Note: the PDK is modified. The flow below ran on IHP SG13G2 with a modified .lib file, in which the cells' delays, pin capacitances and power were randomly rescaled. The results are therefore not those of the original IHP SG13G2. The other PDK files (.lef, .gds, wire RC) are unchanged.

### config.mk
export PLATFORM = ihp-sg13g2
export DESIGN_NAME = decoder_seq
export DESIGN_NICKNAME = d
export VERILOG_FILES = /design/src/rtl/decoder_seq.sv
export SDC_FILE = /design/constraint.sdc
export NUM_CORES = 1
export LEC_CHECK = 0
export ABC_CLOCK_PERIOD_IN_PS = 1800
export BUFFER_PORTS_ARGS = -buffer_cell sg13g2_buf_2
export CORE_MARGIN = 25
export CORE_UTILIZATION = 50
export CTS_CLUSTER_DIAMETER = 40
export DETAILED_ROUTE_END_ITERATION = 7
export GPL_TIMING_DRIVEN = 0
export LIB_FILES = /design/modified/sg13g2_stdcell_typ_1p20V_25C.lib
export MAX_ROUTING_LAYER = Metal4
export PLACE_DENSITY = 0.75
export SLEW_MARGIN = 5
export SYNTH_ARGS = -nofsm -noshare
export SYNTH_HDL_FRONTEND = slang
export SYNTH_SLANG_ARGS = --single-unit
### constraint.sdc
create_clock -name clk -period 1.8 [get_ports clk]
set_input_delay 0.09 -clock clk [delete_from_list [all_inputs] [get_ports clk]]
set_output_delay 0.09 -clock clk [all_outputs]
set_load 0.01 [all_outputs]
### src/rtl/decoder_seq.sv
`default_nettype none
// ============================================================================
// Module      : decoder_seq
// Description : Registered one-hot position decoder with step and
//               auto-sequencing at a programmable dwell.
//               Optional DECODER_SEQ_ONEHOT_CHECK_EN adds a sticky err output.
// Revision    : 1.0 - initial release
// ============================================================================
module decoder_seq #(
    parameter int SEL_W   = 3,
    parameter int DWELL_W = 4,
    parameter int WRAP    = 1
) (
    input  logic                  clk,
    input  logic                  reset,
    input  logic                  clr,
    input  logic                  load,
    input  logic [SEL_W-1:0]      sel,
    input  logic                  step,
    input  logic                  run,
    input  logic [DWELL_W-1:0]    dwell,
    output logic [(2**SEL_W)-1:0] q,
    output logic [SEL_W-1:0]      pos,
    output logic                  busy,
    output logic                  done
`ifdef DECODER_SEQ_ONEHOT_CHECK_EN
    ,
    output logic                  err
`endif
);

    localparam int N = 2 ** SEL_W;

    typedef enum logic [1:0] {
        S_IDLE = 2'd0,
        S_HOLD = 2'd1,
        S_RUN  = 2'd2
    } state_t;

    state_t             state_q, state_d;
    logic [SEL_W-1:0]   pos_q, pos_d;
    logic [DWELL_W-1:0] cnt_q, cnt_d;
    logic [DWELL_W-1:0] dwell_lat_q, dwell_lat_d;
    logic [N-1:0]       q_q, q_d;
    logic               busy_q, busy_d;
    logic               done_q, done_d;

    always_comb begin
        state_d     = state_q;
        pos_d       = pos_q;
        cnt_d       = cnt_q;
        dwell_lat_d = dwell_lat_q;
        done_d      = 1'b0;

        if (clr) begin
            state_d = S_IDLE;
            pos_d   = '0;
            cnt_d   = '0;
            done_d  = (state_q == S_RUN);
        end else if (load) begin
            state_d = S_HOLD;
            pos_d   = sel;
            cnt_d   = '0;
        end else begin
            case (state_q)
                S_HOLD: begin
                    if (run) begin
                        state_d     = S_RUN;
                        cnt_d       = dwell;
                        dwell_lat_d = dwell;
                    end else if (step) begin
                        pos_d = pos_q + SEL_W'(1);
                    end
                end
                S_RUN: begin
                    if (cnt_q == '0) begin
                        if ((pos_q == '1) && (WRAP == 0)) begin
                            state_d = S_HOLD;
                            done_d  = 1'b1;
                        end else begin
                            pos_d = pos_q + SEL_W'(1);
                            cnt_d = dwell_lat_q;
                        end
                    end else begin
                        cnt_d = cnt_q - DWELL_W'(1);
                    end
                end
                default: ;
            endcase
        end

        // Position 0 is the MSB of q, so the bit index is the inverted position.
        q_d = '0;
        if (state_d != S_IDLE) begin
            q_d[~pos_d] = 1'b1;
        end
        busy_d = (state_d == S_RUN);
    end

    always_ff @(posedge clk) begin
        if (reset) begin
            state_q     <= S_IDLE;
            pos_q       <= '0;
            cnt_q       <= '0;
            dwell_lat_q <= '0;
            q_q         <= '0;
            busy_q      <= 1'b0;
            done_q      <= 1'b0;
        end else begin
            state_q     <= state_d;
            pos_q       <= pos_d;
            cnt_q       <= cnt_d;
            dwell_lat_q <= dwell_lat_d;
            q_q         <= q_d;
            busy_q      <= busy_d;
            done_q      <= done_d;
        end
    end

    assign q    = q_q;
    assign pos  = pos_q;
    assign busy = busy_q;
    assign done = done_q;

`ifdef DECODER_SEQ_ONEHOT_CHECK_EN
    logic err_q, err_d;
    logic onehot_bad;

    always_comb begin
        if (state_q == S_IDLE) begin
            onehot_bad = (q_q != '0);
        end else begin
            onehot_bad = (q_q == '0) || ((q_q & (q_q - N'(1))) != '0);
        end
        err_d = clr ? 1'b0 : (err_q | onehot_bad);
    end

    always_ff @(posedge clk) begin
        if (reset) begin
            err_q <= 1'b0;
        end else begin
            err_q <= err_d;
        end
    end

    always_ff @(posedge clk) begin
        if (!reset) begin
            assert (!onehot_bad);
        end
    end

    assign err = err_q;
`endif

endmodule
`default_nettype wire

### ihp-sg13g2_excerpts/config.mk
# Excerpt of ihp-sg13g2/config.mk
# The design's config.mk overrides what is set with ?=.
export DONT_USE_CELLS += \
sg13g2_lgcp_1 \
sg13g2_sighold \
sg13g2_slgcp_1 \
sg13g2_dfrbp_2
export IO_PLACER_V ?= Metal2
export IO_PLACER_H ?= Metal3
export CORE_MARGIN ?= 17.5
export PLACE_DENSITY ?= 0.65
export MIN_ROUTING_LAYER    ?= Metal2
export MAX_ROUTING_LAYER    ?= Metal5
### ihp-sg13g2_excerpts/tech.lef
# Excerpt of ihp-sg13g2/lef/sg13g2_tech.lef
LAYER Metal2
  TYPE ROUTING ;
  DIRECTION VERTICAL ;
  PITCH 0.48 ;
  WIDTH 0.20 ;
END Metal2
LAYER Metal3
  TYPE ROUTING ;
  DIRECTION HORIZONTAL ;
  PITCH 0.42 ;
  WIDTH 0.20 ;
END Metal3
LAYER Metal4
  TYPE ROUTING ;
  DIRECTION VERTICAL ;
  PITCH 0.48 ;
  WIDTH 0.20 ;
END Metal4
LAYER Metal5
  TYPE ROUTING ;
  DIRECTION HORIZONTAL ;
  PITCH 0.42 ;
  WIDTH 0.20 ;
END Metal5
# Excerpt of ihp-sg13g2/lef/sg13g2_stdcell.lef
SITE CoreSite
  CLASS CORE ;
  SIZE 0.48 BY 3.78 ;
END CoreSite
### ihp-sg13g2_excerpts/setRC.tcl
# Excerpt of ihp-sg13g2/setRC.tcl
# kohm/um and pF/um, for estimates until the routed wires are extracted.
set_layer_rc -layer Metal2 -resistance 2.53519E-03 -capacitance 1.69121E-04
set_layer_rc -layer Metal3 -resistance 1.54329E-03 -capacitance 1.82832E-04
set_layer_rc -layer Metal4 -resistance 6.31424E-04 -capacitance 1.66454E-04
set_layer_rc -layer Metal5 -resistance 6.84051E-04 -capacitance 8.57431E-05
set_wire_rc -signal -resistance 2.07259E-03 -capacitance 1.73072E-04
set_wire_rc -clock -resistance 2.48603E-03 -capacitance 1.44812E-04
### ihp-sg13g2_excerpts/modified/cells.lib
/* Modified .lib (not the original IHP SG13G2 values) */
/* An excerpt, not the whole library; the values are the modified ones that the flow read. It holds,
   for a selection of cell families, the type with the most total area after synthesis (run 1). Some
   cells of the worst setup path after layout (run 1) are included. Some of that path's arcs have
   their delay table, with only the index points near the path's slews and loads. Where several
   tables fit an arc's edges, the slowest sets its delay; tables that set no delay on this path are
   left out. Further tables are examples, with their first few index points only. Other cells,
   attributes and tables are omitted. */
/* /design/modified/sg13g2_stdcell_typ_1p20V_25C.lib (modified) */
library (sg13g2_stdcell_typ_1p20V_25C) {
  delay_model : table_lookup;
  capacitive_load_unit (1,pf);
  leakage_power_unit : "1pW";
  time_unit : "1ns";
  voltage_unit : "1V";
  nom_voltage : 1.2;
  power_lut_template (POWER_7x7ds1) {
    variable_1 : input_transition_time;
    variable_2 : total_output_net_capacitance;
  }
  lu_table_template (TIMING_DELAY_7x7ds1) {
    variable_1 : input_net_transition;
    variable_2 : total_output_net_capacitance;
  }
  power_lut_template (passive_POWER_7x1ds1) {
    variable_1 : input_transition_time;
  }
  cell (sg13g2_a21oi_1) {
    area : 9.072;
    cell_leakage_power : 93.8711;
    pin (Y) {
      direction : "output";
      function : "!((A1*A2)+B1)";
      internal_power () {
        related_pin : "B1";
        rise_power (POWER_7x7ds1) {
          index_1 ("0.0186, 0.0966, 0.174");
          index_2 ("0.001, 0.0234, 0.039");
          values ( \
            "0.00222683, 0.00267113, 0.00263014", \
            "0.0021678, 0.00242401, 0.0024717", \
            "0.00232072, 0.002348, 0.00240708" \
          );
        }
      }
    }
    pin (A1) {
      direction : "input";
      capacitance : 0.00331531;
    }
    pin (A2) {
      direction : "input";
      capacitance : 0.00335444;
    }
    pin (B1) {
      direction : "input";
      capacitance : 0.00316612;
    }
  }
  cell (sg13g2_a22oi_1) {
    area : 10.8486;
    pin (Y) {
      direction : "output";
      function : "!((A1*A2)+(B1*B2))";
      timing () {
        related_pin : "B2";
        timing_sense : negative_unate;
        timing_type : combinational;
        when : "(A1 * !A2)";
        cell_fall (TIMING_DELAY_7x7ds1) {
          index_1 ("0.0966, 0.174");
          index_2 ("0.001, 0.0234");
          values ( \
            "0.0646383, 0.184053", \
            "0.0801131, 0.223049" \
          );
        }
      }
    }
    pin (A1) {
      direction : "input";
      capacitance : 0.00341397;
    }
    pin (A2) {
      direction : "input";
      capacitance : 0.00340526;
    }
    pin (B1) {
      direction : "input";
      capacitance : 0.00334166;
    }
    pin (B2) {
      direction : "input";
      capacitance : 0.00331693;
    }
  }
  cell (sg13g2_and2_1) {
    area : 9.072;
    cell_leakage_power : 68.805;
    pin (X) {
      direction : "output";
      function : "(A*B)";
      timing () {
        related_pin : "A";
        timing_sense : positive_unate;
        timing_type : combinational;
        cell_rise (TIMING_DELAY_7x7ds1) {
          index_1 ("0.0186, 0.0966");
          index_2 ("0.001, 0.0234, 0.039");
          values ( \
            "0.0835348, 0.170203, 0.225269", \
            "0.124094, 0.211989, 0.266959" \
          );
        }
      }
    }
    pin (A) {
      direction : "input";
      capacitance : 0.00233916;
    }
    pin (B) {
      direction : "input";
      capacitance : 0.00233323;
    }
  }
  cell (sg13g2_buf_1) {
    area : 7.2576;
    cell_leakage_power : 71.7061;
    pin (X) {
      direction : "output";
      function : "A";
      timing () {
        related_pin : "A";
        timing_sense : positive_unate;
        timing_type : combinational;
        cell_rise (TIMING_DELAY_7x7ds1) {
          index_1 ("0.0186, 0.0966, 0.174");
          index_2 ("0.001, 0.0234, 0.039");
          values ( \
            "0.0432398, 0.100324, 0.138235", \
            "0.0721876, 0.129828, 0.167801", \
            "0.0902956, 0.148578, 0.186478" \
          );
        }
      }
    }
    pin (A) {
      direction : "input";
      capacitance : 0.00248973;
    }
  }
  cell (sg13g2_dfrbpq_1) {
    area : 48.9888;
    cell_leakage_power : 454.359;
    pin (Q) {
      direction : "output";
      function : "IQ";
      timing () {
        related_pin : "CLK";
        timing_sense : non_unate;
        timing_type : rising_edge;
        cell_fall (TIMING_DELAY_7x7ds1) {
          index_1 ("0.0186, 0.0966");
          index_2 ("0.001, 0.0234, 0.039");
          values ( \
            "0.166628, 0.225847, 0.263229", \
            "0.207246, 0.266601, 0.304131" \
          );
        }
      }
    }
    pin (CLK) {
      direction : "input";
      capacitance : 0.00393295;
      internal_power () {
        rise_power (passive_POWER_7x1ds1) {
          index_1 ("0.0186, 0.0966");
          values ( \
            "0.017233, 0.0166304" \
          );
        }
      }
    }
    pin (D) {
      direction : "input";
      capacitance : 0.00201586;
    }
    pin (RESET_B) {
      direction : "input";
      capacitance : 0.00722306;
    }
    ff (IQ,IQN) {
      clear : "RESET_B'";
      clocked_on : "CLK";
      next_state : "D";
    }
  }
  cell (sg13g2_inv_1) {
    area : 5.4432;
    cell_leakage_power : 58.593;
    pin (Y) {
      direction : "output";
      function : "!(A)";
      timing () {
        related_pin : "A";
        timing_sense : negative_unate;
        timing_type : combinational;
        cell_rise (TIMING_DELAY_7x7ds1) {
          index_1 ("0.0186, 0.0966, 0.174");
          index_2 ("0.001, 0.0234");
          values ( \
            "0.0146009, 0.0602768", \
            "0.0282817, 0.0904391", \
            "0.0351161, 0.114331" \
          );
        }
      }
    }
    pin (A) {
      direction : "input";
      capacitance : 0.00286745;
    }
  }
  cell (sg13g2_mux2_1) {
    area : 18.144;
    cell_leakage_power : 113.316;
    pin (X) {
      direction : "output";
      function : "(!S*A0)+(S*A1)";
      timing () {
        related_pin : "A0";
        timing_sense : positive_unate;
        timing_type : combinational;
        cell_rise (TIMING_DELAY_7x7ds1) {
          index_1 ("0.0186, 0.0966, 0.174");
          index_2 ("0.001, 0.0234, 0.039");
          values ( \
            "0.102647, 0.1944, 0.252074", \
            "0.148788, 0.240974, 0.298773", \
            "0.180187, 0.273533, 0.331518" \
          );
        }
      }
    }
    pin (A0) {
      direction : "input";
      capacitance : 0.00319763;
    }
    pin (A1) {
      direction : "input";
      capacitance : 0.0033173;
    }
    pin (S) {
      direction : "input";
      capacitance : 0.00580786;
    }
  }
  cell (sg13g2_nand2_1) {
    area : 7.2576;
    cell_leakage_power : 48.7474;
    pin (Y) {
      direction : "output";
      function : "!(A*B)";
      timing () {
        related_pin : "A";
        timing_sense : negative_unate;
        timing_type : combinational;
        cell_rise (TIMING_DELAY_7x7ds1) {
          index_1 ("0.0186, 0.0966, 0.174");
          index_2 ("0.001, 0.0234, 0.039");
          values ( \
            "0.0188559, 0.072094, 0.10798", \
            "0.0362756, 0.107496, 0.144662", \
            "0.0449688, 0.135546, 0.17715" \
          );
        }
      }
    }
    pin (A) {
      direction : "input";
      capacitance : 0.00317452;
    }
    pin (B) {
      direction : "input";
      capacitance : 0.00327593;
    }
  }
  cell (sg13g2_nor3_1) {
    area : 9.072;
    cell_leakage_power : 86.5265;
    pin (Y) {
      direction : "output";
      function : "!(A+B+C)";
      internal_power () {
        related_pin : "C";
        rise_power (POWER_7x7ds1) {
          index_1 ("0.0186, 0.0966");
          index_2 ("0.001, 0.0234");
          values ( \
            "0.00320484, 0.00355737", \
            "0.00305919, 0.00332591" \
          );
        }
      }
    }
    pin (A) {
      direction : "input";
      capacitance : 0.00283032;
    }
    pin (B) {
      direction : "input";
      capacitance : 0.00284092;
    }
    pin (C) {
      direction : "input";
      capacitance : 0.00272483;
    }
  }
  cell (sg13g2_nor4_2) {
    area : 21.7728;
    pin (Y) {
      direction : "output";
      function : "!(A+B+C+D)";
      timing () {
        related_pin : "B";
        timing_sense : negative_unate;
        timing_type : combinational;
        cell_rise (TIMING_DELAY_7x7ds1) {
          index_1 ("0.0186, 0.0966, 0.174, 0.3294");
          index_2 ("0.001, 0.0468");
          values ( \
            "0.0946978, 0.339276", \
            "0.117277, 0.363038", \
            "0.131973, 0.381936", \
            "0.152221, 0.417772" \
          );
        }
      }
    }
    pin (A) {
      direction : "input";
      capacitance : 0.00541335;
    }
    pin (B) {
      direction : "input";
      capacitance : 0.00537413;
    }
    pin (C) {
      direction : "input";
      capacitance : 0.00533174;
    }
    pin (D) {
      direction : "input";
      capacitance : 0.00520193;
    }
  }
  cell (sg13g2_o21ai_1) {
    area : 9.072;
    cell_leakage_power : 72.1848;
    pin (Y) {
      direction : "output";
      function : "!((A1+A2)*B1)";
      timing () {
        related_pin : "A1";
        timing_sense : negative_unate;
        timing_type : combinational;
        cell_rise (TIMING_DELAY_7x7ds1) {
          index_1 ("0.0186, 0.0966, 0.174");
          index_2 ("0.001, 0.0234");
          values ( \
            "0.0868939, 0.290715", \
            "0.123953, 0.332842", \
            "0.148049, 0.368895" \
          );
        }
      }
    }
    pin (A1) {
      direction : "input";
      capacitance : 0.00458531;
    }
    pin (A2) {
      direction : "input";
      capacitance : 0.00454322;
    }
    pin (B1) {
      direction : "input";
      capacitance : 0.0043651;
    }
  }
  cell (sg13g2_or2_1) {
    area : 9.072;
    pin (X) {
      direction : "output";
      function : "(A+B)";
      timing () {
        related_pin : "B";
        timing_sense : positive_unate;
        timing_type : combinational;
        cell_fall (TIMING_DELAY_7x7ds1) {
          index_1 ("0.0966, 0.174, 0.3294");
          index_2 ("0.001, 0.0234");
          values ( \
            "0.139213, 0.216673", \
            "0.165961, 0.245209", \
            "0.20498, 0.28779" \
          );
        }
      }
    }
    pin (A) {
      direction : "input";
      capacitance : 0.00330813;
    }
    pin (B) {
      direction : "input";
      capacitance : 0.00307814;
    }
  }
  cell (sg13g2_or4_2) {
    area : 16.3296;
    cell_leakage_power : 144.572;
    pin (X) {
      direction : "output";
      function : "(A+B+C+D)";
    }
    pin (A) {
      direction : "input";
      capacitance : 0.00344101;
    }
    pin (B) {
      direction : "input";
      capacitance : 0.00334347;
    }
    pin (C) {
      direction : "input";
      capacitance : 0.00330109;
    }
    pin (D) {
      direction : "input";
      capacitance : 0.0031866;
    }
  }
  cell (sg13g2_tiehi) {
    area : 7.2576;
    cell_leakage_power : 35.4203;
    pin (L_HI) {
      direction : "output";
      function : "1";
    }
  }
}
# results with the modified .lib
Use of the excerpt's cells after synthesis (run 1)
{"cell": "dfrbpq_1", "count": 23, "total_area_um2": 1126.7}
{"cell": "nor3_1", "count": 16, "total_area_um2": 145.2}
{"cell": "a21oi_1", "count": 11, "total_area_um2": 99.8}
{"cell": "mux2_1", "count": 3, "total_area_um2": 54.4}
{"cell": "nand2_1", "count": 7, "total_area_um2": 50.8}
{"cell": "or4_2", "count": 3, "total_area_um2": 49.0}
{"cell": "o21ai_1", "count": 5, "total_area_um2": 45.4}
{"cell": "and2_1", "count": 4, "total_area_um2": 36.3}
{"cell": "inv_1", "count": 6, "total_area_um2": 32.7}
{"cell": "a22oi_1", "count": 3, "total_area_um2": 32.5}
{"cell": "buf_1", "count": 3, "total_area_um2": 21.8}
{"cell": "nor4_2", "count": 1, "total_area_um2": 21.8}
{"cell": "or2_1", "count": 2, "total_area_um2": 18.1}
{"cell": "tiehi", "count": 1, "total_area_um2": 7.3}
{"cell": "other types (14)", "count": 41, "total_area_um2": 419.1}
{"cell": "all cells", "count": 129, "total_area_um2": 2160.8}

Worst setup path after layout (run 1), arc by arc
With extracted wires. A load is pins plus wire; the timer also models wire resistance, so a delay can differ from the table's value at that load.
{"block": "layout_launch", "kind": "register to register", "launch_clock_arrival_ns": 0.1740}
{"cell": "dfrbpq_1", "pins": "CLK->Q", "edge_in_out": "rise->fall", "wire_delay_in_ns": 0.0000, "in_slew_ns": 0.0661, "fanout": 7, "output_load_pF": 0.0338, "arc_delay_ns": 0.2752, "t_out_ns": 0.4492}
{"cell": "nor4_2", "pins": "B->Y", "edge_in_out": "fall->rise", "wire_delay_in_ns": 0.0006, "in_slew_ns": 0.1176, "fanout": 3, "output_load_pF": 0.0137, "arc_delay_ns": 0.1898, "t_out_ns": 0.6396}
{"cell": "a22oi_1", "pins": "B2->Y", "edge_in_out": "rise->fall", "wire_delay_in_ns": 0.0002, "in_slew_ns": 0.1593, "fanout": 4, "output_load_pF": 0.0197, "arc_delay_ns": 0.1923, "t_out_ns": 0.8321}
{"cell": "or2_1", "pins": "B->X", "edge_in_out": "fall->fall", "wire_delay_in_ns": 0.0002, "in_slew_ns": 0.1671, "fanout": 1, "output_load_pF": 0.0041, "arc_delay_ns": 0.1745, "t_out_ns": 1.0068}
{"cell": "a221oi_1", "pins": "B2->Y", "edge_in_out": "fall->rise", "wire_delay_in_ns": 0.0000, "in_slew_ns": 0.0407, "fanout": 4, "output_load_pF": 0.0187, "arc_delay_ns": 0.2950, "t_out_ns": 1.3019}
{"cell": "nor3_1", "pins": "C->Y", "edge_in_out": "rise->fall", "wire_delay_in_ns": 0.0003, "in_slew_ns": 0.3120, "fanout": 1, "output_load_pF": 0.0041, "arc_delay_ns": 0.0808, "t_out_ns": 1.3830}
{"block": "layout_capture", "t_arrival_ns": 1.3831, "t_required_ns": 1.8439, "setup_slack_ns": 0.4609}

# results with the modified .lib
==> summary by stage, run 1 <==
Status
The run finished with clean final reports.

Clock network
TritonCTS built the clock tree. No sink is reached through more buffers than the 2 on the longest clock path. The post-CTS setup repair buffer count is 0. Clock-pin slew was measured on the worst setup and hold paths at 70 ps. The CTS sink count is 23. The insertion delay of the later-clocked pin in the worst-skew pair is 180 ps. In this run, post-CTS repair resized a total of 0 instances. The H-tree was split into 2 levels. The clock root buffer is buf_2. Clock tree synthesis inserted a total of 5 buffers. The count of hold buffers inserted by post-cts repair is 0.

Worst setup path
The largest single stage delay on the critical path is 300 ps. For the worst setup path, the data arrival time is 1380 ps. The reg-to-reg setup timing slack is 460 ps. The kind of cell with the highest combined delay along the critical path is compound AO/OA/AOI/OAI gates. The worst register-to-register path ends at q[4]. The number of cells on the worst reg-to-reg path is 5. The data required time of the critical path is 1840 ps. Walking the worst path, the cells encountered are nor4_2, a22oi_1, or2_1, a221oi_1, nor3_1.

The number of buffer and inverter instances along the worst setup path is 0. The startpoint kind of the worst setup timing path is a flop. Of all nets on the critical path, the largest fanout is 7. The critical path capture point type is a flop. The start of the worst register-to-register path is cnt_q[2]. For this design, the slowest cell found on the critical path is a221oi_1. The critical path class is flop to flop.

Logic synthesis
For this run, the number of Yosys warnings is 1. The mean instance size in the synthesized netlist is 16.8 um^2. The synthesized netlist occupies a cell area of 2160 um^2. Among all flip-flop cells after synthesis, the most frequent one is dfrbpq_1. The count of state elements after synthesis is 23.

Of the synthesized area, sequential elements account for 52.1%. The post-synthesis instance total is 129. Counting distinct cell types in the post-synthesis netlist gives 28.

Global routing
The largest net degree at the start of global routing is 9. The number of antenna violations at the first check in global routing was 0. The total congestion overflow is 0. The global-route usage over all layers is 5.90%. The via count of the first global-routing pass is 1,085.

The first global-routing pass estimated 6.48 mm of wire.

Die
The inserted tap cell count is 0. In this run the count of I/O pins placed on the die edge is 26. The initial utilization of the core area, before any placement, comes to 51.5%. The overall die area is 13,400 um^2.

The die boundary width is 116 um. The initialized floorplan defines 17 standard-cell rows. From bottom edge to top edge, the die measures 116 um. In this run the standard cell core region covers 4190 um^2.

Cells and area
The non-filler instance count after layout is 185. The library cell used most frequently in the layout, excluding fill and tap cells, is buf_2. The antenna diode count is 0.

The area added between synthesis and finish is 21.6%. In the final design database the tool counted 199 nets. After routing the design area is 2630 um^2.

The top cell types in the final layout, fill and taps aside, are 29 x buf_2, 23 x dfrbpq_1, 23 x tiehi. The ratio of cells with drive above 1 in the final layout is 20.0%.

Pwr
The peak ir drop on the vdd network is 2540 uV. Power spread over the standard cell area amounts to 507 nW/um^2. The total leakage power is 71.3 nW. Summing internal, switching and leakage power gives 1.33 mW.

Place
The number of placed instances, taps included, is 179. Prior to clock tree synthesis, the placed netlist has a worst setup slack of 483 ps. The cell area reported after detailed placement is 2570 um^2.

The final weighted congestion of routability-driven global placement is 0.593. The half-perimeter wire length after placement is 3.29 mm. Buffers placed on the I/O ports in this run total 24.

Routing
Summing over every cut layer, the via total after detailed routing is 1,046. The total wire length is 3.93 mm. In the routed design, unresolved DRC markers number 0. The first detailed-routing pass ran for 4 iterations. In the routed layout, each cell is associated on average with a via count of 5.65.

Dividing the detail-routed wire length by the instance count gives 21.2 um. The number of routed nets with antenna violations is 0. For this block, the initial DRC count from the detailed router was 75.

Job
The number of max-capacitance violations reported is 0.

STA
For the pin with the worst max-slew slack, the measured transition is 312 ps. Summed over all failing endpoints, the final setup total negative slack is 0 ps. The clock skew after layout is 6.49 ps. The final period demand of the worst path is 1340 ps.

The worst path meets setup with 461 ps of slack. Setup repair after global routing left no endpoint under its margin. Measured against its own limit, the worst slew margin works out to 87.6%. Setup violations remaining at the end of the flow were counted as 0. The timing-limited maximum frequency is 747 MHz. The max-fanout violation count came to 0. The share of the cycle needed by the critical path after routing is 74.4%.

The count of final max-slew check failures is 0. The final hold violation count is 0.

Min path
The worst hold path begins at reset. The hold-critical path depth is 2. The path with the worst hold slack has its endpoint at done. The class of the tightest hold or removal check is primary input to flop.
## how the worst max path moves through the flow
stage,from,cells after the start,to
2_1_floorplan,cnt_q[2],5,q[4]
3_3_place_gp,cnt_q[2],5,q[4]
3_5_place_dp,cnt_q[2],5,q[7]
4_1_cts,cnt_q[2],5,q[6]
5_1_grt,cnt_q[2],5,q[7]
6_report,cnt_q[2],5,q[4]
## through the flow
| stage | hold slack (ps) | utilization [%] |
|---|---|---|
| after global routing | 28.5 | 62.6 |
| final | 47.1 | 62.6 |
| after CTS | 42.1 | 62.6 |
| after global placement | 251 | 60.5 |
| after floorplan | 194 | - |
| after detailed placement | 238 | 61.2 |
## cells in the mapped netlist, types with 4 or more instances
master	instances	share of area, %
a21oi_1	11	4.6
and2_1	4	1.7
dfrbpq_1	23	52
inv_1	6	1.5
nand2_1	7	2.4
nand2b_1	4	1.7
nand3_1	5	2.1
nor2_1	12	4.0
nor2b_1	5	2.1
nor3_1	16	6.7
o21ai_1	5	2.1
## metal layers
layer | up-vias | routed length [um] | track usage (%)
Metal4 | 0 | 106 | 0
Metal2 | 457 | 2150 | 10.9
Metal3 | 23 | 1680 | 6.58
Metal1 | 566 | - | -
Metal5 | - | 0 | -
## state kept, by name (all words and copies together) (netlist names)
register,cells
q,8
cnt_q,4
dwell_lat_q,4
pos,3
state_q,2
busy,1
done,1
## final cells by class
type                    instances  area (um^2)
fillers                       225         1570
flip-flops and latches         23         1130
multi-input cells              95          958
repair buffers                 28          247
tie cells                      23          167
clock buffers                   6         59.9
plain buffers                   4         36.3
inverters                       6         32.7
## cells by family (layout without fill, tap and decap cells)
group / Yosys count / count (layout) / synth area share [%]
mux: 4 / 4 / 3.44
flops: 23 / 23 / 52.1
simple gates: 68 / 68 / 30.1
other cells: 1 / 23 / 0.336
compound gates: 23 / 23 / 10.8
buf+inv: 10 / 44 / 3.19
## power by group
| part | switching, mW | internal [mW] |
|---|---|---|
| Clock | 0.123 | 0.0632 |
| Sequential | 0.00410 | 1.08 |
| Combinational | 0.0374 | 0.0234 |
Note: power is estimated with default switching activity, not from simulation.
==> inputs of run 2 (changes only) <==
--- a/config.mk
+++ b/config.mk
@@ -5,7 +5,7 @@
 export SDC_FILE = /design/constraint.sdc
 export NUM_CORES = 1
 export LEC_CHECK = 0
-export ABC_CLOCK_PERIOD_IN_PS = 1800
+export ABC_CLOCK_PERIOD_IN_PS = 1400
 export BUFFER_PORTS_ARGS = -buffer_cell sg13g2_buf_2
 export CORE_MARGIN = 25
 export CORE_UTILIZATION = 50
==> constraint.sdc (replaced) <==
create_clock -name clk -period 1.4 [get_ports clk]
set_input_delay 0.07 -clock clk [delete_from_list [all_inputs] [get_ports clk]]
set_output_delay 0.07 -clock clk [all_outputs]
set_load 0.01 [all_outputs]
# results with the modified .lib
==> summary by stage, run 2 (synthesis gave the netlist of run 1 again) <==
Status
The run finished with clean final reports.

STA
The share of the cycle needed by the critical path after routing came to 94.1% (+20 points). The max-fanout violation count is 0 (unchanged). The timing-limited maximum frequency was 759 MHz (+1.7%). The final period demand of the worst path is 1320 ps (-22.3 ps). The final-report setup violation count came to 0 (unchanged).

The slack of the critical path is 83.2 ps (-378 ps). The count of final max-slew check failures came to 0 (unchanged). The worst-case hold slack is 29.3 ps (-17.9 ps).

The headroom to the max-slew limit is 91.8% (+4.2 points). The clock skew after layout was 6.55 ps (+0.0610 ps). The transition at the pin with the smallest max-transition slack is 206 ps (-106 ps). The final hold violation count is 0 (unchanged).

Die
The core outline area was 4190 um^2 (unchanged). The die boundary width is 116 um (unchanged). The I/O pin count was 26 (unchanged).

The overall die area is 13,400 um^2 (unchanged). The number of rows in the core area is 17 (unchanged). The inserted tap cell count was 0 (unchanged). The initial core utilization came to 51.5% (unchanged).

The y dimension of the die was 116 um (unchanged).

Global routing
The global-route usage over all layers is 5.90% (unchanged). The total congestion overflow is 0 (unchanged). The via count of the first global-routing pass came to 1,085 (unchanged). The number of antenna violations at the first check in global routing is 0 (unchanged).

The wire length of the first global-routing pass is 6.48 mm (unchanged). The largest net degree at the start of global routing was 9 (unchanged).

Clock network
The clock transition at the register clock pins on the worst setup and hold paths after CTS is 70 ps (about the same). TritonCTS built the clock tree. The number of levels the H-tree was split into is 2 (unchanged). The tree is rooted in a buf_2. The CTS sink count came to 23 (unchanged). The count of hold buffers inserted by post-cts repair was 0 (unchanged). The maximum count of clock buffers along a single path is 2 (unchanged).

The insertion delay of the later-clocked pin in the worst-skew pair is 180 ps (about the same). The number of buffers inserted during clock tree synthesis is 5 (unchanged).

Cells and area
The library cell used most frequently in the layout, excluding fill and tap cells, is buf_2. The ratio of cells with drive above 1 in the final layout is 20.6% (+0.63 points). The flip-flop count of the largest register, all copies and words added was 8 (unchanged). The antenna diode count is 0 (unchanged). The post-layout instance area is 2670 um^2 (+1.5%).

The area added between synthesis and finish is 23.3%. The final net count is 203 (+2.0%). In the layout the commonest cells are 30 x buf_2, 23 x dfrbpq_1, 23 x tiehi. The end-of-flow core utilization is 63.5% (+0.91 points).

Routing
The average wire per standard cell is 21.0 um (-1.0%). The number of routed nets with antenna violations is 0 (unchanged). The number of vias per cell is 5.74 (+1.4%). The number of vias after detailed routing was 1,084 (+3.6%). The routed wire length on Metal3 was 1.70 mm (+1.4%).

The total wire length is 3.97 mm (+1.1%). The Metal4 wirelength from detailed routing is 86 um (-19%). The iteration count of the initial detailed-routing pass came to 4 (unchanged). The initial DRC count is 81 (+8.0%). The wire length on Metal2 is 2.19 mm (+1.9%). The residual DRC count is 0 (unchanged).

Worst setup path
The critical path class is flop to flop. In this run the worst setup path begins at cnt_q[2]. In this run the critical register-to-register path is launched from cnt_q[2]. The critical path goes through nor4_2, a22oi_1, o21ai_1, nand3_1, buf_4, nor3_1. The largest driver fanout on the critical path is 7 (unchanged). The total number of cells along the worst setup path is 6 (+1). The largest stage delay on the critical path was 280 ps (-20 ps). The number of buffer and inverter instances along the worst setup path is 1 (+1).

The worst endpoint data arrival time is 1360 ps (-20 ps). The cell with the largest stage delay on the worst path is dfrbpq_1. The critical path capture point type is a flop. The cell family with the largest share of critical-path delay is compound AO/OA/AOI/OAI gates. The worst register-to-register path ends at q[0]. The data required time of the critical path is 1440 ps (-400 ps). Following the worst setup path forward leads to its endpoint at q[0]. The number of cells on the worst reg-to-reg path is 6 (+1). The reg-to-reg setup timing slack came to 80 ps (-380 ps). STA classifies the critical path startpoint as a flop.

Pwr
The total leakage power is 70.3 nW (-1.4%). The total power density per cell area is 643 nW/um^2 (+27%). The peak ir drop on the vdd network was 3260 uV (+29%).

Place
The half-perimeter wire length after placement was 3.29 mm (unchanged). The number of port buffers is 24 (unchanged). The cell area reported after detailed placement was 2570 um^2 (unchanged). The final weighted congestion of routability-driven global placement was 0.593 (unchanged). The worst setup timing slack at the placement stage came to 82.5 ps (-400 ps).

Min path
The class of the tightest hold or removal check is primary input to flop.

Job
The number of max-capacitance violations reported is 0 (unchanged).
-- run 2: cell count changes in the layout (fill, tap and decap cells not counted) --
cell   delta
buf_4     +1
buf_2     +1
buf_1     +2
-- run 2: how the worst min path moves through the flow --
stage	start	end	slack, ps	depth (start not counted)
5_1_grt	reset	done	8	2
3_3_place_gp	reset	dwell_lat_q[2]	230	2
6_report	reset	done	30	2
4_1_cts	reset	done	20	2
2_1_floorplan	clr	done	170	2
3_5_place_dp	reset	done	220	2
-- run 2: timing repair --
action,in CTS,in global routing
gates resized for setup,0,0
setup buffers,0,4
setup endpoints to repair,0,8
-- run 2: metrics by stage --
stage                     power (mW)  TNS (ps)  instances
after floorplan                 1.47         0        151
after global placement          1.50         0        175
after detailed placement        1.50         0        179
after CTS                       1.72         0        185
after global routing            1.76     -28.4        189
final                           1.72         0        189
-- run 2: where the power goes --
group	total [mW]	switching (mW)	internal (mW)
Combinational	0.0806	0.0491	0.0315
Sequential	1.40	0.00537	1.39
Clock	0.239	0.157	0.0812
Total	1.72	0.212	1.50
-- run 2: worst register-to-register path: stages, from the launching register on --
cell and delay (ps):
dfrbpq_1 280, nor4_2 190, a22oi_1 180, o21ai_1 240, nand3_1 120, buf_4 90, nor3_1 90
-- run 2: final cells by class --
class	count	area, um^2
Buffer	4	36.3
Fill cell	221	1530
Inverter	6	32.7
Clock buffer	6	59.9
Timing Repair Buffer	32	285
Sequential cell	23	1130
Multi-Input combinational cell	95	958
Tie cell	23	167
-- run 2: routing by layer --
| layer | part of all wire [%] | GRT usage, % | vias up |
|---|---|---|---|
| Metal1 | - | - | 574 |
| Metal4 | 2.2 | 0 | 0 |
| Metal3 | 43 | 6.58 | 28 |
| Metal5 | 0 | - | - |
| Metal2 | 55 | 10.9 | 482 |
==> inputs of run 3 (changes only) <==
--- a/config.mk
+++ b/config.mk
@@ -6,15 +6,14 @@
 export NUM_CORES = 1
 export LEC_CHECK = 0
 export ABC_CLOCK_PERIOD_IN_PS = 1400
-export BUFFER_PORTS_ARGS = -buffer_cell sg13g2_buf_2
 export CORE_MARGIN = 25
 export CORE_UTILIZATION = 50
-export CTS_CLUSTER_DIAMETER = 40
 export DETAILED_ROUTE_END_ITERATION = 7
+export DONT_BUFFER_PORTS = 1
 export GPL_TIMING_DRIVEN = 0
 export LIB_FILES = /design/modified/sg13g2_stdcell_typ_1p20V_25C.lib
 export MAX_ROUTING_LAYER = Metal4
-export PLACE_DENSITY = 0.75
+export PLACE_DENSITY = 0.68
 export SLEW_MARGIN = 5
 export SYNTH_ARGS = -nofsm -noshare
 export SYNTH_HDL_FRONTEND = slang
# results with the modified .lib
==> summary by stage, run 3 (synthesis gave the netlist of run 1 again) <==
Clock network
The clock transition at the register clock pins on the worst setup and hold paths after CTS is 70 ps (about the same). The maximum count of clock buffers along a single path came to 2 (unchanged). The number of levels the H-tree was split into came to 2 (unchanged). The CTS tree is built. The insertion delay of the later-clocked pin in the worst-skew pair was 180 ps (about the same).

The number of buffers inserted during clock tree synthesis is 5 (unchanged). CTS placed an instance of buf_2 at the clock tree root. The CTS sink count came to 23 (unchanged).

STA
The final hold violation count is 0 (unchanged). The slack of the critical path is 94.4 ps (+11.2 ps). The final period demand of the worst path is 1310 ps (-11.2 ps). The max-fanout violation count was 0 (unchanged). The clock skew after layout was 8.52 ps (+1.96 ps). Setup repair after global routing left no endpoint under its margin. The headroom to the max-slew limit was 87.1% (-4.7 points). The share of the cycle needed by the critical path after routing is 93.3% (-0.80 points). The timing-limited maximum frequency is 766 MHz (+0.86%).

The count of final max-slew check failures is 0 (unchanged). The final-report setup violation count came to 0 (unchanged). The setup TNS is 0 ps (unchanged). The transition at the pin with the smallest max-transition slack is 324 ps (+117 ps).

Place
The final weighted congestion of routability-driven global placement is 0.594 (+0.20%). The half-perimeter wire length after placement was 3.11 mm (-5.6%). The count of placed standard cells including taps is 155 (-13%). The number of port buffers came to 0 (-100%). The cell area reported after detailed placement was 2350 um^2 (-8.5%). The worst setup timing slack at the placement stage came to 81.8 ps (-0.708 ps).

Worst setup path
The critical path class is flop to flop. The largest driver fanout on the critical path is 7 (unchanged). The critical path capture point type is a flop.

The data required time of the critical path is 1450 ps (about the same). The worst endpoint data arrival time is 1350 ps (about the same). The start of the worst register-to-register path is state_q[0]. The worst setup path is launched from a flop. The terminus of the critical flop-to-flop path is q[7]. The number of cells on the worst reg-to-reg path is 5 (-1).

The startpoint of the worst setup timing path is state_q[0]. The capturing instance or port of the critical path is q[7]. The reg-to-reg setup timing slack was 90 ps (about the same).

Cells and area
The area added between synthesis and finish is 14.9%. The post-layout instance area is 2480 um^2 (-6.8%). In the layout the commonest cells are 23 x tiehi, 21 x dfrbpq_1, 16 x nor3_1. The flip-flop count of the largest register, all copies and words added is 8 (unchanged). The final-layout fill cell count is 223 (+0.90%). The antenna diode count is 0 (unchanged). The non-filler instance count after layout is 166 (-12%). The ratio of cells with drive above 1 in the final layout is 9.64% (-11 points). The leading cell type in the layout, fill and taps excluded is tiehi.

The final net count was 180 (-11%).

Job
The number of max-capacitance violations reported is 0 (unchanged).

Routing
The number of vias after detailed routing is 977 (-9.9%). The routed wire length on Metal3 is 1.85 mm (+8.6%). The wire length on Metal2 is 2.11 mm (-3.5%). The average wire per standard cell is 24.2 um (+15%). The number of routed nets with antenna violations is 0 (unchanged). The total wire length is 4.02 mm (+1.1%). The number of vias per cell came to 5.89 (+2.6%). The iteration count of the initial detailed-routing pass is 5 (+1). The initial DRC count came to 83 (+2.5%). The residual DRC count is 0 (unchanged).

The Metal4 wirelength from detailed routing is 58 um (-33%).

Die
The number of rows in the core area is 17 (unchanged). The overall die area is 13,400 um^2 (unchanged). The inserted tap cell count is 0 (unchanged). The I/O pin count is 26 (unchanged). The core outline area was 4190 um^2 (unchanged). The die boundary width is 116 um (unchanged). The y dimension of the die is 116 um (unchanged). The initial core utilization is 51.5% (unchanged).

Pwr
The switching power was 0.215 mW (+1.6%). The proportion of power drawn by combinational gates is 3.9% (-0.8 points). The peak ir drop on the vdd network is 4760 uV (+46%). The power share of the sequential group is 81.6% (+0.2 points). The total power density per cell area is 689 nW/um^2 (+7.1%). The net switching fraction of the power is 12.6% (+0.22 points). The total leakage power is 76.8 nW (+9.1%). The power share of the clock group was 14.5% (+0.6 points). The internal power is 1.50 mW (-0.43%).

Global routing
The total congestion overflow is 0 (unchanged). The global-route usage over all layers is 5.93% (+0.021 points). The number of antenna violations at the first check in global routing is 0 (unchanged).

The via count of the first global-routing pass is 1,042 (-4.0%). The wire length of the first global-routing pass is 6.39 mm (-1.3%). The largest net degree at the start of global routing was 9 (unchanged).

Status
The run finished with clean final reports.

Min path
The worst hold path belongs to the class primary input to flop.
## run 3: power by group through the flow
stage | logic, mW | clock network, mW | registers (mW)
6_report | 0.0666 | 0.249 | 1.40
5_1_grt | 0.0735 | 0.286 | 1.39
4_1_cts | 0.0640 | 0.261 | 1.39
3_5_place_dp | 0.0592 | 0 | 1.43
3_3_place_gp | 0.0564 | 0 | 1.43
2_1_floorplan | 0.0487 | 0 | 1.42
## run 3: metrics by stage
step           power (mW)  hold slack [ps]  utilization (%)
2_1_floorplan        1.47              174                -
3_3_place_gp         1.48              185             55.3
3_5_place_dp         1.48              193             56.0
4_1_cts              1.72             18.7             58.6
5_1_grt              1.75             1.84             59.2
6_report             1.71             26.6             59.2
## run 3: worst min path at each step
stage / startpoint / endpoint / slack (ps) / cells past startpoint
6_report: reset / done / 30 / 2
5_1_grt: reset / done / 2 / 2
4_1_cts: reset / done / 20 / 2
3_5_place_dp: dwell[1] / dwell_lat_q[1] / 190 / 2
3_3_place_gp: dwell[1] / dwell_lat_q[1] / 180 / 2
2_1_floorplan: clr / done / 170 / 2
## run 3: cell type report
cell class              instances  area [um^2]  area share (%)
repair buffers                  9         99.8            4.02
inverters                       6         32.7            1.31
flip-flops and latches         23         1130            45.5
clock buffers                   6         59.9            2.41
multi-input cells              95          958            38.6
plain buffers                   4         36.3            1.46
tie cells                      23          167            6.72
## run 3: routing by layer
| layer | vias up | GRT usage [%] | part of all wire (%) |
|---|---|---|---|
| Metal5 | - | - | 0 |
| Metal2 | 436 | 10.2 | 53 |
| Metal1 | 529 | - | - |
| Metal4 | 0 | 0 | 1.4 |
| Metal3 | 12 | 7.15 | 46 |
## run 3: worst max-delay path, cell delays in order (launching register included)
cell and delay, ps:
dfrbpq_1 280, and2_1 180, a22oi_1 150, or2_1 160, a221oi_1 300, nor3_1 90
## run 3: timing repair
item | in CTS | in global routing
hold buffers | 3 | 0
setup buffers | 0 | 2
gates resized for setup | 0 | 2
hold endpoints to repair | 3 | 0
endpoints found under the setup margin | 0 | 8
